File: config.mk
export PLATFORM = ihp-sg13g2
export DESIGN_NAME = const_mult_seq
export DESIGN_NICKNAME = d
export VERILOG_FILES = /design/src/rtl/const_mult_seq.sv
export SDC_FILE = /design/constraint.sdc
export NUM_CORES = 1
export LEC_CHECK = 0
export ABC_AREA = 0
export BUFFER_PORTS_ARGS = -buffer_cell sg13g2_buf_2
export CORE_MARGIN = 35
export CORE_UTILIZATION = 55
export CTS_CLUSTER_DIAMETER = 120
export DETAILED_ROUTE_END_ITERATION = 10
export HOLD_SLACK_MARGIN = 0.15
export PLACE_DENSITY = 0.77
export SLEW_MARGIN = 20
export SYNTH_ARGS = -nofsm -noshare
export SYNTH_HDL_FRONTEND = slang
export SYNTH_SLANG_ARGS = --single-unit
File: constraint.sdc
create_clock -name clk -period 2.9 [get_ports clk]
set_input_delay 0.58 -clock clk [delete_from_list [all_inputs] [get_ports clk]]
set_output_delay 0.58 -clock clk [all_outputs]
set_load 0.01 [all_outputs]
File: src/rtl/const_mult_seq.sv
// Sequential constant multiplier: product = in_data * coef[coef_sel] mod 2^WIDTH,
// built one shift-and-add/subtract term per cycle from a fixed coefficient table.
module const_mult_seq #(
  parameter int unsigned WIDTH = 25,
  parameter int unsigned SEL_W = 4
) (
  input  logic             clk,
  input  logic             rst_n,
  input  logic             in_valid,
  output logic             in_ready,
  input  logic [WIDTH-1:0] in_data,
  input  logic [SEL_W-1:0] coef_sel,
  output logic             out_valid,
  input  logic             out_ready,
  output logic [WIDTH-1:0] out_data,
  output logic             out_err
);

  localparam logic [1:0] IDLE = 2'd0;
  localparam logic [1:0] ACC  = 2'd1;
  localparam logic [1:0] DONE = 2'd2;

  logic [1:0]       state_q, state_d;
  logic [WIDTH-1:0] opnd_q, opnd_d;
  logic [WIDTH-1:0] acc_q, acc_d;
  logic [3:0]       cidx_q, cidx_d;
  logic [1:0]       idx_q, idx_d;
  logic             err_q, err_d;

  logic             sel_legal;
  logic [2:0]       t_shift;
  logic             t_sub;
  logic             t_last;
  logic [WIDTH-1:0] addend;

  assign sel_legal = (32'(coef_sel) <= 32'd10);

  // Term table: one (shift, sign) term per (coefficient, term index) pair.
  always_comb begin
    t_shift = 3'd0;
    t_sub   = 1'b0;
    t_last  = 1'b1;
    case ({cidx_q, idx_q})
      // 39 = +32 +8 -1
      {4'd0, 2'd0}:  begin t_shift = 3'd5; t_last = 1'b0; end
      {4'd0, 2'd1}:  begin t_shift = 3'd3; t_last = 1'b0; end
      {4'd0, 2'd2}:  begin t_shift = 3'd0; t_sub  = 1'b1; end
      // 36 = +32 +4
      {4'd1, 2'd0}:  begin t_shift = 3'd5; t_last = 1'b0; end
      {4'd1, 2'd1}:  begin t_shift = 3'd2; end
      // 35 = +32 +2 +1
      {4'd2, 2'd0}:  begin t_shift = 3'd5; t_last = 1'b0; end
      {4'd2, 2'd1}:  begin t_shift = 3'd1; t_last = 1'b0; end
      {4'd2, 2'd2}:  begin t_shift = 3'd0; end
      // 30 = +32 -2
      {4'd3, 2'd0}:  begin t_shift = 3'd5; t_last = 1'b0; end
      {4'd3, 2'd1}:  begin t_shift = 3'd1; t_sub  = 1'b1; end
      // 19 = +16 +2 +1
      {4'd4, 2'd0}:  begin t_shift = 3'd4; t_last = 1'b0; end
      {4'd4, 2'd1}:  begin t_shift = 3'd1; t_last = 1'b0; end
      {4'd4, 2'd2}:  begin t_shift = 3'd0; end
      // 16
      {4'd5, 2'd0}:  begin t_shift = 3'd4; end
      // 15 = +16 -1
      {4'd6, 2'd0}:  begin t_shift = 3'd4; t_last = 1'b0; end
      {4'd6, 2'd1}:  begin t_shift = 3'd0; t_sub  = 1'b1; end
      // 14 = +16 -2
      {4'd7, 2'd0}:  begin t_shift = 3'd4; t_last = 1'b0; end
      {4'd7, 2'd1}:  begin t_shift = 3'd1; t_sub  = 1'b1; end
      // 8
      {4'd8, 2'd0}:  begin t_shift = 3'd3; end
      // 6 = +4 +2
      {4'd9, 2'd0}:  begin t_shift = 3'd2; t_last = 1'b0; end
      {4'd9, 2'd1}:  begin t_shift = 3'd1; end
      // 2
      {4'd10, 2'd0}: begin t_shift = 3'd1; end
      default: ;
    endcase
  end

  assign addend = opnd_q << t_shift;

  always_comb begin
    state_d = state_q;
    opnd_d  = opnd_q;
    acc_d   = acc_q;
    cidx_d  = cidx_q;
    idx_d   = idx_q;
    err_d   = err_q;
    case (state_q)
      IDLE: begin
        if (in_valid) begin
          opnd_d = in_data;
          acc_d  = '0;
          idx_d  = 2'd0;
          if (sel_legal) begin
            cidx_d  = 4'(coef_sel);
            err_d   = 1'b0;
            state_d = ACC;
          end else begin
            cidx_d  = 4'd0;
            err_d   = 1'b1;
            state_d = DONE;
          end
        end
      end
      ACC: begin
        acc_d = t_sub ? (acc_q - addend) : (acc_q + addend);
        idx_d = idx_q + 2'd1;
        if (t_last) begin
          state_d = DONE;
        end
      end
      DONE: begin
        if (out_ready) begin
          state_d = IDLE;
        end
      end
      default: state_d = IDLE;
    endcase
  end

  always_ff @(posedge clk or negedge rst_n) begin
    if (!rst_n) begin
      state_q <= IDLE;
      opnd_q  <= '0;
      acc_q   <= '0;
      cidx_q  <= 4'd0;
      idx_q   <= 2'd0;
      err_q   <= 1'b0;
    end else begin
      state_q <= state_d;
      opnd_q  <= opnd_d;
      acc_q   <= acc_d;
      cidx_q  <= cidx_d;
      idx_q   <= idx_d;
      err_q   <= err_d;
    end
  end

  // Outputs are forced to zero outside DONE so reset clears them without a clock.
  assign in_ready  = (state_q == IDLE);
  assign out_valid = (state_q == DONE);
  assign out_data  = out_valid ? acc_q : '0;
  assign out_err   = out_valid & err_q;

endmodule

==> flow_metrics.py, run 1 <==
metrics = {
    "placed_design": {
        "place_congestion": 0.533,
        "preCtsSetupSlack_ns": -0.379,
        "place_area_mm2": 0.0140,
        "place_hpwl_um": 23000,
        "io_buffers": 60,
    },
    "grt": {
        "grtUsageTotal_pct": 8.17,
        "grt_pass1_wl_um": 46500,
        "grt_start_max_net_pins": 17,
        "antenna_found_initial": 0,
        "grt_pass1_vias": 7184,
        "use_metal2_pct": 20.6,
        "grt_remaining_overflow": 0,
        "grt.metal4_usage_pct": 0.334,
        "metal3_usage_pct": 12.6,
        "gr-max-usage-layer": "Metal2",
    },
    "sta": {
        "relSlewSlack_pct": 86.3,
        "post-route-min-period_ns": 3.35,
        "rsz0062_at_grt": "yes",
        "finalSetupViolCount": 13,
        "fin_ws_ns": -0.453,
        "fin_skew_ns": 0.00645,
        "fin_setup_tns_ns": -3.70,
        "hold_viol": 0,
        "slew_violations": 0,
        "drv_fanout": 1,
        "fmax_mhz": 298,
        "fin_crit_sh_pct": 116,
        "worst_pin_slew_ns": 0.344,
    },
    "floorplan": {
        "die_area_mm2": 0.0473,
        "die_width_um": 218,
        "die_h_um": 218,
        "taps": 0,
        "rows": 38,
        "core_area_mm2": 0.0212,
        "initial_core_util_pct": 56.6,
        "io_pins": 61,
    },
    "cells_and_area": {
        "drive_above_1_share_pct": 15.3,
        "num-fill-cells": 1013,
        "design_area_mm2": 0.0154,
        "diodes": 0,
        "multiInputGateArea_mm2": 0.00818,
        "regArea_mm2": 0.00290,
        "layout-area-overhead-vs-synth_pct": 28.7,
        "final_nets": 1255,
    },
    "clocking": {
        "clockBufferDepth": 2,
        "clk_pin_slew_worst_paths_ns": 0.03,
        "cts_hold_buf": 0,
        "clkLatencyLatePin_ns": 0.30,
        "ctsRootBufferMaster": "buf_8",
        "clock-sinks": 59,
        "numCtsBuffers": 17,
        "htreeDepth": 4,
        "cts_tree": "built",
    },
    "logic_synthesis": {
        "synth_top_cell_by_area": "dfrbpq_1",
        "synth_nets": 940,
        "synth_cells": 907,
        "yosys.cell_count.top_type": "nand2_1",
        "syn_area_per_cell_um2": 13.2,
        "synth.distinct_cells": 38,
        "synth_top_cells_by_count": "95 x nand2_1, 88 x o21ai_1, 86 x mux2_1, 65 x nor2_1, 61 x buf_1",
        "syn_area_mm2": 0.0120,
        "yosys.area.top_type_share_pct": 24.1,
        "synth_area_leaders": "dfrbpq_1 24%, mux2_1 13%, o21ai_1 6.7%",
        "yosys_warnings": 1,
        "synth-seq-cells": 59,
        "ys_seq_area_share_pct": 24.1,
        "synthFlopType": "dfrbpq_1",
    },
    "worst_setup_path": {
        "slowest_delay_ns": 0.25,
        "crit_family": "simple AND/OR/NAND/NOR gates",
        "r2r_slack_ns": -0.45,
        "crit_buf_inv": 5,
        "end_kind": "flip-flop",
        "path_max_fanout": 6,
        "cp_slowest_cell": "or4_1",
        "cp_data_required_time_ns": 3.06,
        "critPathKind": "flip-flop to flip-flop",
        "crit_chain": "buf_2, or3_1, or2_1, buf_8, buf_4, nor3_1, a221oi_1, buf_1, a21o_1, or4_1, mux2_1, a221oi_1, and3_1, and3_2, nor4_2, nor4_2, buf_2, a22oi_1, or4_1, nor3_2, o21ai_1, o21ai_1",
        "cp.arrival_ns": 3.52,
        "start_kind": "flip-flop",
    },
    "min_path": {
        "hp-class": "flip-flop to flip-flop",
    },
    "flow_run": {
        "cap_viol_max_count": 0,
    },
    "detailed_routing": {
        "num_vias": 7770,
        "wl_um": 30100,
        "viasPerCell": 6.29,
        "first_iter_violations": 515,
        "drcViolationCount": 0,
        "antenna_left": 0,
        "wire_per_inst_um": 24.4,
        "firstDrtPassIters": 6,
    },
    "outcome": {
        "violations": "fanout limit, setup timing",
        "status": "finished, violations left",
    },
}
## flip-flops by register name, summed over array words and instances (netlist names)
signal / cells
opnd_q: 25
err_q: 1
state_q: 2
acc_q: 25
idx_q: 2
cidx_q: 4
## cells by family after synthesis
group | count (synthesis) | synth area share (%)
multiplexers | 97 | 16.4
buffers and inverters | 132 | 9.17
AND/OR/NAND/NOR | 383 | 28.9
XOR/XNOR | 37 | 4.49
flip-flops | 59 | 24.1
AO/OA/AOI/OAI | 199 | 16.9
## through the flow
step / util, % / instances / hold slack, ns
after floorplan: - / 907 / 0.262
after global placement: 66.0 / 1165 / 0.274
after detailed placement: 66.0 / 1165 / 0.279
after CTS: 72.0 / 1226 / 0.288
after global routing: 72.8 / 1235 / 0.301
final: 72.8 / 1235 / 0.288
## worst paths after layout
| check | from | endpoint | depth (start not counted) |
|---|---|---|---|
| worst max-delay path | cidx_q[1] | acc_q[19] | 22 |
| worst min-delay path | err_q | err_q | 2 |
| worst max register to register | cidx_q[1] | acc_q[19] | 22 |
| worst min register to register | err_q | err_q | 2 |
| max in group asynchronous | rst_n | acc_q[19] | 4 |
| min in group asynchronous | rst_n | opnd_q[24] | 1 |
## final cells by class
| type | instances | share of cell area (%) |
|---|---|---|
| inverter | 38 | 1.35 |
| clock inverter | 5 | 0.177 |
| clock buffer | 27 | 5.33 |
| timing repair buffer | 390 | 21.3 |
| multi-input combinational | 716 | 53.0 |
| sequential | 59 | 18.8 |
## worst reg2reg max path, stage delays in order (launching register included)
cell and delay [ns]:
dfrbpq_2 0.20, buf_2 0.10, or3_1 0.22, or2_1 0.18, buf_8 0.11, buf_4 0.09, nor3_1 0.09, a221oi_1 0.13
buf_1 0.10, a21o_1 0.12, or4_1 0.21, mux2_1 0.13, a221oi_1 0.21, and3_1 0.20, and3_2 0.22, nor4_2 0.07
nor4_2 0.16, buf_2 0.13, a22oi_1 0.09, or4_1 0.25, nor3_2 0.09, o21ai_1 0.07, o21ai_1 0.05
## routing by layer
layer   wire, µm  up-vias
Metal5         0        -
Metal4      2170        0
Metal3     12900      366
Metal2     15100     3492
Metal1         -     3912
## placed cells by master (no fill, tap or decap), drive strengths merged
cell type | synthesis | routed
buf | 94 | 417
nand2 | 95 | 95
o21ai | 88 | 88
mux2 | 87 | 87
nor2 | 66 | 66
dfrbpq | 59 | 59
a21oi | 55 | 55
nor3 | 44 | 44
inv | 38 | 43
xnor2 | 30 | 30
and2 | 30 | 30
nor4 | 27 | 27
nand3 | 26 | 26
a221oi | 23 | 23
a22oi | 17 | 17
or2 | 16 | 16
a21o | 16 | 16
nand4 | 15 | 15
nand2b | 14 | 14
nor2b | 12 | 12
nand3b | 11 | 11
and3 | 11 | 11
mux4 | 10 | 10
or3 | 7 | 7
xor2 | 7 | 7
or4 | 5 | 5
and4 | 4 | 4
## repair_timing
item,in CTS,in global routing
setup buffers,30,26
pin swaps,34,56
gates resized for setup,34,29
setup endpoints to repair,14,20
Power of run 1 is not shown: default switching activity piles up to over one toggle a cycle in this logic, so the estimate is an artifact.
==> inputs of run 2 (changes only) <==
Settings changed: GPL_ROUTABILITY_DRIVEN from default to 0, SETUP_SLACK_MARGIN from default to 0.05.
==> run 2 against run 1 <==
Against the previous run: the flow still finishes with violations (fanout limit, setup timing); fmax rose by 0.91%; critical path depth rose by 1; non-clock buffer count fell by 14; clock skew fell by 0.00058 ns; flip-flop and latch count did not move; global-route usage fell by 0.26 points; worst setup slack improved by 0.030 ns; worst hold slack got worse by 0.0021 ns; register-to-register slack improved by 0.03 ns; first-iteration DRC count fell by 7.8%; clock-buffer cell count fell by 1; cell area fell by 0.82%.
==> flow_metrics.py, run 2 (same netlist as run 1, synthesis figures left out) <==
metrics = {
    "outcome": {
        "status": "finished, violations left",
        "violations": "fanout limit, setup timing",
    },
    "floorplan": {
        "io_pins": 61,
        "taps": 0,
        "core_area_mm2": 0.0212,
        "die_area_mm2": 0.0473,
        "die_h_um": 218,
        "rows": 38,
        "die_width_um": 218,
        "initial_core_util_pct": 56.6,
    },
    "placed_design": {
        "io_buffers": 60,
        "place_hpwl_um": 22900,
        "place_area_mm2": 0.0138,
    },
    "worst_setup_path": {
        "reg2reg_to": "acc_q[18]",
        "path_max_fanout": 7,
        "critPathKind": "flip-flop to flip-flop",
        "slowest_delay_ns": 0.25,
        "crit_chain": "buf_1, or3_1, or2_2, buf_1, buf_1, nor3_1, a221oi_1, buf_1, buf_1, a21o_1, or4_1, mux2_1, a221oi_1, buf_2, and3_1, and3_2, nor4_2, nor4_2, nand3_1, o21ai_1, xnor2_1, o21ai_1, nor2b_1",
        "end_kind": "flip-flop",
        "cp_data_required_time_ns": 3.07,
        "crit_family": "simple AND/OR/NAND/NOR gates",
        "cp.arrival_ns": 3.50,
        "cp_slowest_cell": "nor4_2",
        "crit_buf_inv": 6,
        "r2r_slack_ns": -0.42,
        "cp_num_cells": 23,
        "r2r_start": "cidx_q[1]",
        "start_kind": "flip-flop",
        "path_common_cell": "buf_1",
        "reg2reg_depth": 23,
    },
    "min_path": {
        "hold_depth": 2,
        "hold_start": "err_q",
        "min_to": "err_q",
        "hp-class": "flip-flop to flip-flop",
    },
    "grt": {
        "grtUsageTotal_pct": 7.91,
        "metal3_usage_pct": 12.2,
        "antenna_found_initial": 0,
        "grt_start_max_net_pins": 17,
        "gr-max-usage-layer": "Metal2",
        "grt_remaining_overflow": 0,
        "grt_pass1_wl_um": 45000,
        "use_metal2_pct": 20.2,
        "grt_pass1_vias": 6969,
        "grt.metal4_usage_pct": 0.0271,
    },
    "cells_and_area": {
        "drive_above_1_share_pct": 14.6,
        "final_nets": 1241,
        "num-fill-cells": 1023,
        "final_common_cell": "buf_1",
        "largestRegisters": "acc_q (25), opnd_q (25), cidx_q (4)",
        "layout_common_cells": "272 x buf_1, 97 x buf_2, 91 x nand2_1, 88 x o21ai_1, 86 x mux2_1",
        "layout-area-overhead-vs-synth_pct": 27.7,
        "design_area_mm2": 0.0153,
        "diodes": 0,
    },
    "sta": {
        "finalSetupViolCount": 12,
        "fin_crit_sh_pct": 115,
        "relSlewSlack_pct": 87.9,
        "fmax_mhz": 301,
        "post-route-min-period_ns": 3.32,
        "slew_violations": 0,
        "hold_viol": 0,
        "fin_skew_ns": 0.00587,
        "fin_ws_ns": -0.423,
        "rsz0062_at_grt": "yes",
        "fin_setup_tns_ns": -3.16,
        "drv_fanout": 1,
        "worst_pin_slew_ns": 0.303,
    },
    "detailed_routing": {
        "wire_per_inst_um": 24.4,
        "num_vias": 7665,
        "viasPerCell": 6.28,
        "firstDrtPassIters": 4,
        "first_iter_violations": 475,
        "drcViolationCount": 0,
        "wl_um": 29800,
        "antenna_left": 0,
    },
    "clocking": {
        "clk_pin_slew_worst_paths_ns": 0.03,
        "clockBufferDepth": 2,
        "numCtsBuffers": 17,
        "clock-sinks": 59,
        "clkLatencyLatePin_ns": 0.30,
        "htreeDepth": 4,
        "cts_tree": "built",
        "ctsRootBufferMaster": "buf_8",
    },
    "flow_run": {
        "cap_viol_max_count": 0,
    },
}
## run 2: what timing repair did
action | CTS | global route
hold buffers | 0 | 0
resized for setup | 23 | 35
pin swaps | 42 | 68
setup endpoints to repair | 14 | 18
setup buffers | 23 | 44
## run 2: metrics by stage
stage	hold slack [ns]	utilization, %	worst slack (ns)	instances
2_1_floorplan	0.262	-	-0.162	907
3_3_place_gp	0.272	65.4	-0.250	1144
3_5_place_dp	0.277	65.4	-0.345	1144
4_1_cts	0.286	70.5	-0.312	1195
5_1_grt	0.296	72.2	-0.577	1220
6_report	0.286	72.2	-0.423	1220
## run 2: worst max path at each step
stage                      endpoint      start  slack [ns]
after global placement    acc_q[19]  cidx_q[1]       -0.25
final                     acc_q[18]  cidx_q[1]       -0.42
after global routing      acc_q[18]  cidx_q[1]       -0.58
after detailed placement  acc_q[18]  cidx_q[1]       -0.34
after CTS                 acc_q[18]  cidx_q[1]       -0.31
after floorplan           acc_q[24]  cidx_q[3]       -0.16
## run 2: worst reg2reg max path, stage delays in order (launching register included)
cell and delay [ns]:
dfrbpq_2 0.19, buf_1 0.09, or3_1 0.19, or2_2 0.21, buf_1 0.10, buf_1 0.09, nor3_1 0.09, a221oi_1 0.13
buf_1 0.09, buf_1 0.06, a21o_1 0.11, or4_1 0.21, mux2_1 0.13, a221oi_1 0.14, buf_2 0.13, and3_1 0.13
and3_2 0.19, nor4_2 0.06, nor4_2 0.25, nand3_1 0.17, o21ai_1 0.08, xnor2_1 0.12, o21ai_1 0.11, nor2b_1 0.11
## run 2: layer usage
layer   share of wire (%)  routed length (µm)  up-vias
Metal1                  -                   -     3890
Metal2                 51               15300     3452
Metal3                 43               12800      323
Metal4                5.7                1680        0
Metal5                  0                   0        -
## run 2: cell type report
type | instances | area (µm²) | area share (%)
Timing Repair Buffer | 376 | 3140 | 20.6
Sequential cell | 59 | 2900 | 18.9
Multi-Input combinational cell | 716 | 8200 | 53.6
Clock buffer | 26 | 815 | 5.33
Clock inverter | 5 | 27.2 | 0.178
Inverter | 38 | 209 | 1.37
Power of run 2 is left out for the same reason.
==> inputs of run 3 (changes only) <==
Settings changed: CELL_PAD_IN_SITES_DETAIL_PLACEMENT from default to 1, CELL_PAD_IN_SITES_GLOBAL_PLACEMENT from default to 2, CORE_UTILIZATION 55 to 40, PLACE_DENSITY 0.77 to default, PLACE_DENSITY_LB_ADDON from default to 0.1, RECOVER_POWER from default to 25.
Clock period 2.9 ns to 3.42 ns, I/O delays scaled along.
==> run 3 against run 2 <==
Against the previous run: the run still ends with fanout limit, setup timing unresolved; global-route usage down 0.58 points; core utilization is 24 points lower; final cell count is 10% lower; cell area is 7.0% lower; die area rose by 25%; flip-flop and latch count stayed put; sequential share of layout area increased by 1.4 points; clock skew down 0.0017 ns; first-iteration DRC count fell by 12%; largest cell class unchanged; highest routed layer unchanged; critical endpoint is now acc_q[24]; via count decreased by 5.0%; worst setup slack better by 0.33 ns; clock-buffer cell count decreased by 9.
==> flow_metrics.py, run 3 (same netlist as run 1, synthesis figures left out) <==
metrics = {
    "cells_and_area": {
        "largestRegisters": "acc_q (25), opnd_q (25), cidx_q (4)",
        "layout-area-overhead-vs-synth_pct": 18.8,
        "final_nets": 1127,
        "design_area_mm2": 0.0142,
        "final_common_cell": "buf_1",
        "drive_above_1_share_pct": 14.6,
        "num-fill-cells": 2182,
        "regArea_mm2": 0.00290,
        "layout_common_cells": "157 x buf_1, 95 x buf_2, 93 x nand2_1, 88 x o21ai_1, 85 x mux2_1",
        "diodes": 0,
        "multiInputGateArea_mm2": 0.00813,
    },
    "outcome": {
        "status": "finished, violations left",
        "violations": "fanout limit, setup timing",
    },
    "grt": {
        "grt_remaining_overflow": 0,
        "grt_start_max_net_pins": 17,
        "grtUsageTotal_pct": 7.33,
        "grt_pass1_vias": 7367,
        "grt_pass1_wl_um": 50500,
        "antenna_found_initial": 0,
    },
    "detailed_routing": {
        "firstDrtPassIters": 4,
        "first_iter_violations": 418,
        "num_vias": 7282,
        "antenna_left": 0,
        "drcViolationCount": 0,
        "wire_per_inst_um": 30.5,
        "viasPerCell": 6.64,
        "wl_um": 33500,
    },
    "worst_setup_path": {
        "cp.arrival_ns": 3.69,
        "r2r_slack_ns": -0.09,
        "crit_buf_inv": 7,
        "critPathKind": "flip-flop to flip-flop",
        "end_kind": "flip-flop",
        "slowest_delay_ns": 0.25,
        "cp_slowest_cell": "a221oi_1",
        "reg2reg_to": "acc_q[24]",
        "r2r_start": "cidx_q[3]",
        "path_max_fanout": 8,
        "cp_num_cells": 24,
        "reg2reg_depth": 24,
        "path_common_cell": "a221oi_1",
        "cp_data_required_time_ns": 3.60,
        "crit_family": "compound AO/OA/AOI/OAI gates",
        "crit_chain": "buf_2, nor3_1, a221oi_1, buf_4, buf_4, mux2_1, a221oi_1, a21oi_2, buf_1, nand3_1, buf_8, buf_1, nand2_1, a221oi_1, nand4_1, a21oi_2, nand3_1, a221oi_1, o21ai_1, o21ai_1, buf_1, nand2_2, mux2_1, nand3_1",
        "start_kind": "flip-flop",
    },
    "sta": {
        "worst_pin_slew_ns": 0.419,
        "finalSetupViolCount": 6,
        "drv_fanout": 1,
        "hold_viol": 0,
        "fin_crit_sh_pct": 103,
        "post-route-min-period_ns": 3.51,
        "fin_skew_ns": 0.00413,
        "relSlewSlack_pct": 83.3,
        "slew_violations": 0,
        "fin_ws_ns": -0.0930,
        "rsz0062_at_grt": "yes",
        "fin_setup_tns_ns": -0.270,
        "fmax_mhz": 285,
    },
    "floorplan": {
        "die_width_um": 243,
        "die_area_mm2": 0.0590,
        "taps": 0,
        "core_area_mm2": 0.0294,
        "rows": 45,
        "io_pins": 61,
        "die_h_um": 243,
        "initial_core_util_pct": 40.7,
    },
    "clocking": {
        "numCtsBuffers": 17,
        "htreeDepth": 4,
        "cts_tree": "built",
        "clockBufferDepth": 2,
        "clkLatencyLatePin_ns": 0.30,
        "clock-sinks": 59,
        "cts_hold_buf": 0,
        "clk_pin_slew_worst_paths_ns": 0.03,
        "ctsRootBufferMaster": "buf_8",
    },
    "placed_design": {
        "place_area_mm2": 0.0128,
        "place_hpwl_um": 26200,
        "io_buffers": 60,
    },
    "flow_run": {
        "cap_viol_max_count": 0,
    },
    "min_path": {
        "hold_depth": 2,
        "hold_start": "err_q",
        "min_to": "err_q",
        "hp-class": "flip-flop to flip-flop",
    },
}
run 3: cell count changes in the layout (fill, tap and decap cells not counted), sizes merged:
cell | before | now
buf | 402 | 279
run 3: worst reg2reg max path: stages (launching register included):
cell and delay (ns):
dfrbpq_2 0.20, buf_2 0.11, nor3_1 0.04, a221oi_1 0.21
buf_4 0.20, buf_4 0.14, mux2_1 0.18, a221oi_1 0.22
a21oi_2 0.12, buf_1 0.09, nand3_1 0.06, buf_8 0.09
buf_1 0.10, nand2_1 0.07, a221oi_1 0.16, nand4_1 0.17
a21oi_2 0.11, nand3_1 0.14, a221oi_1 0.26, o21ai_1 0.13
o21ai_1 0.18, buf_1 0.12, nand2_2 0.07, mux2_1 0.15
nand3_1 0.06
run 3: worst max-delay path by stage:
stage	start	to
floorplan	idx_q[0]	acc_q[24]
global placement	idx_q[0]	acc_q[19]
detailed placement	idx_q[0]	acc_q[18]
CTS	cidx_q[1]	acc_q[18]
global route	cidx_q[1]	acc_q[24]
finish	cidx_q[3]	acc_q[24]
run 3: what timing repair did:
item / CTS / global route
setup endpoints to repair: 7 / 12
setup buffers: 28 / 27
pin swaps: 30 / 30
resized for setup: 27 / 37
hold endpoints to repair: 0 / 0
run 3: metal layers:
metal   global-route usage (%)  routed length (µm)  up-vias  share of wire [%]
Metal3                    11.4               14400      205                 43
Metal2                    18.5               17600     3437                 52
Metal5                       0                   0        -                  0
Metal4                   0.227                1500        0                4.5
Metal1                       -                   -     3640                  -
run 3: area by class of cell:
cell class / count / share of cell area, %
clock inverters: 5 / 0.191
repair buffers: 262 / 15.5
flip-flops and latches: 59 / 20.4
clock buffers: 17 / 5.27
multi-input cells: 716 / 57.2
inverters: 38 / 1.47
run 3: metrics by stage:
stage / util [%] / instances / setup WS, ns / hold slack (ns)
global placement: 43.4 / 1021 / -0.0984 / 0.275
floorplan: - / 907 / 0.281 / 0.262
detailed placement: 43.4 / 1021 / -0.178 / 0.282
global route: 48.4 / 1097 / -0.296 / 0.306
CTS: 47.2 / 1071 / 0.0252 / 0.290
finish: 48.4 / 1097 / -0.0930 / 0.288
Power of run 3 is left out for the same reason.
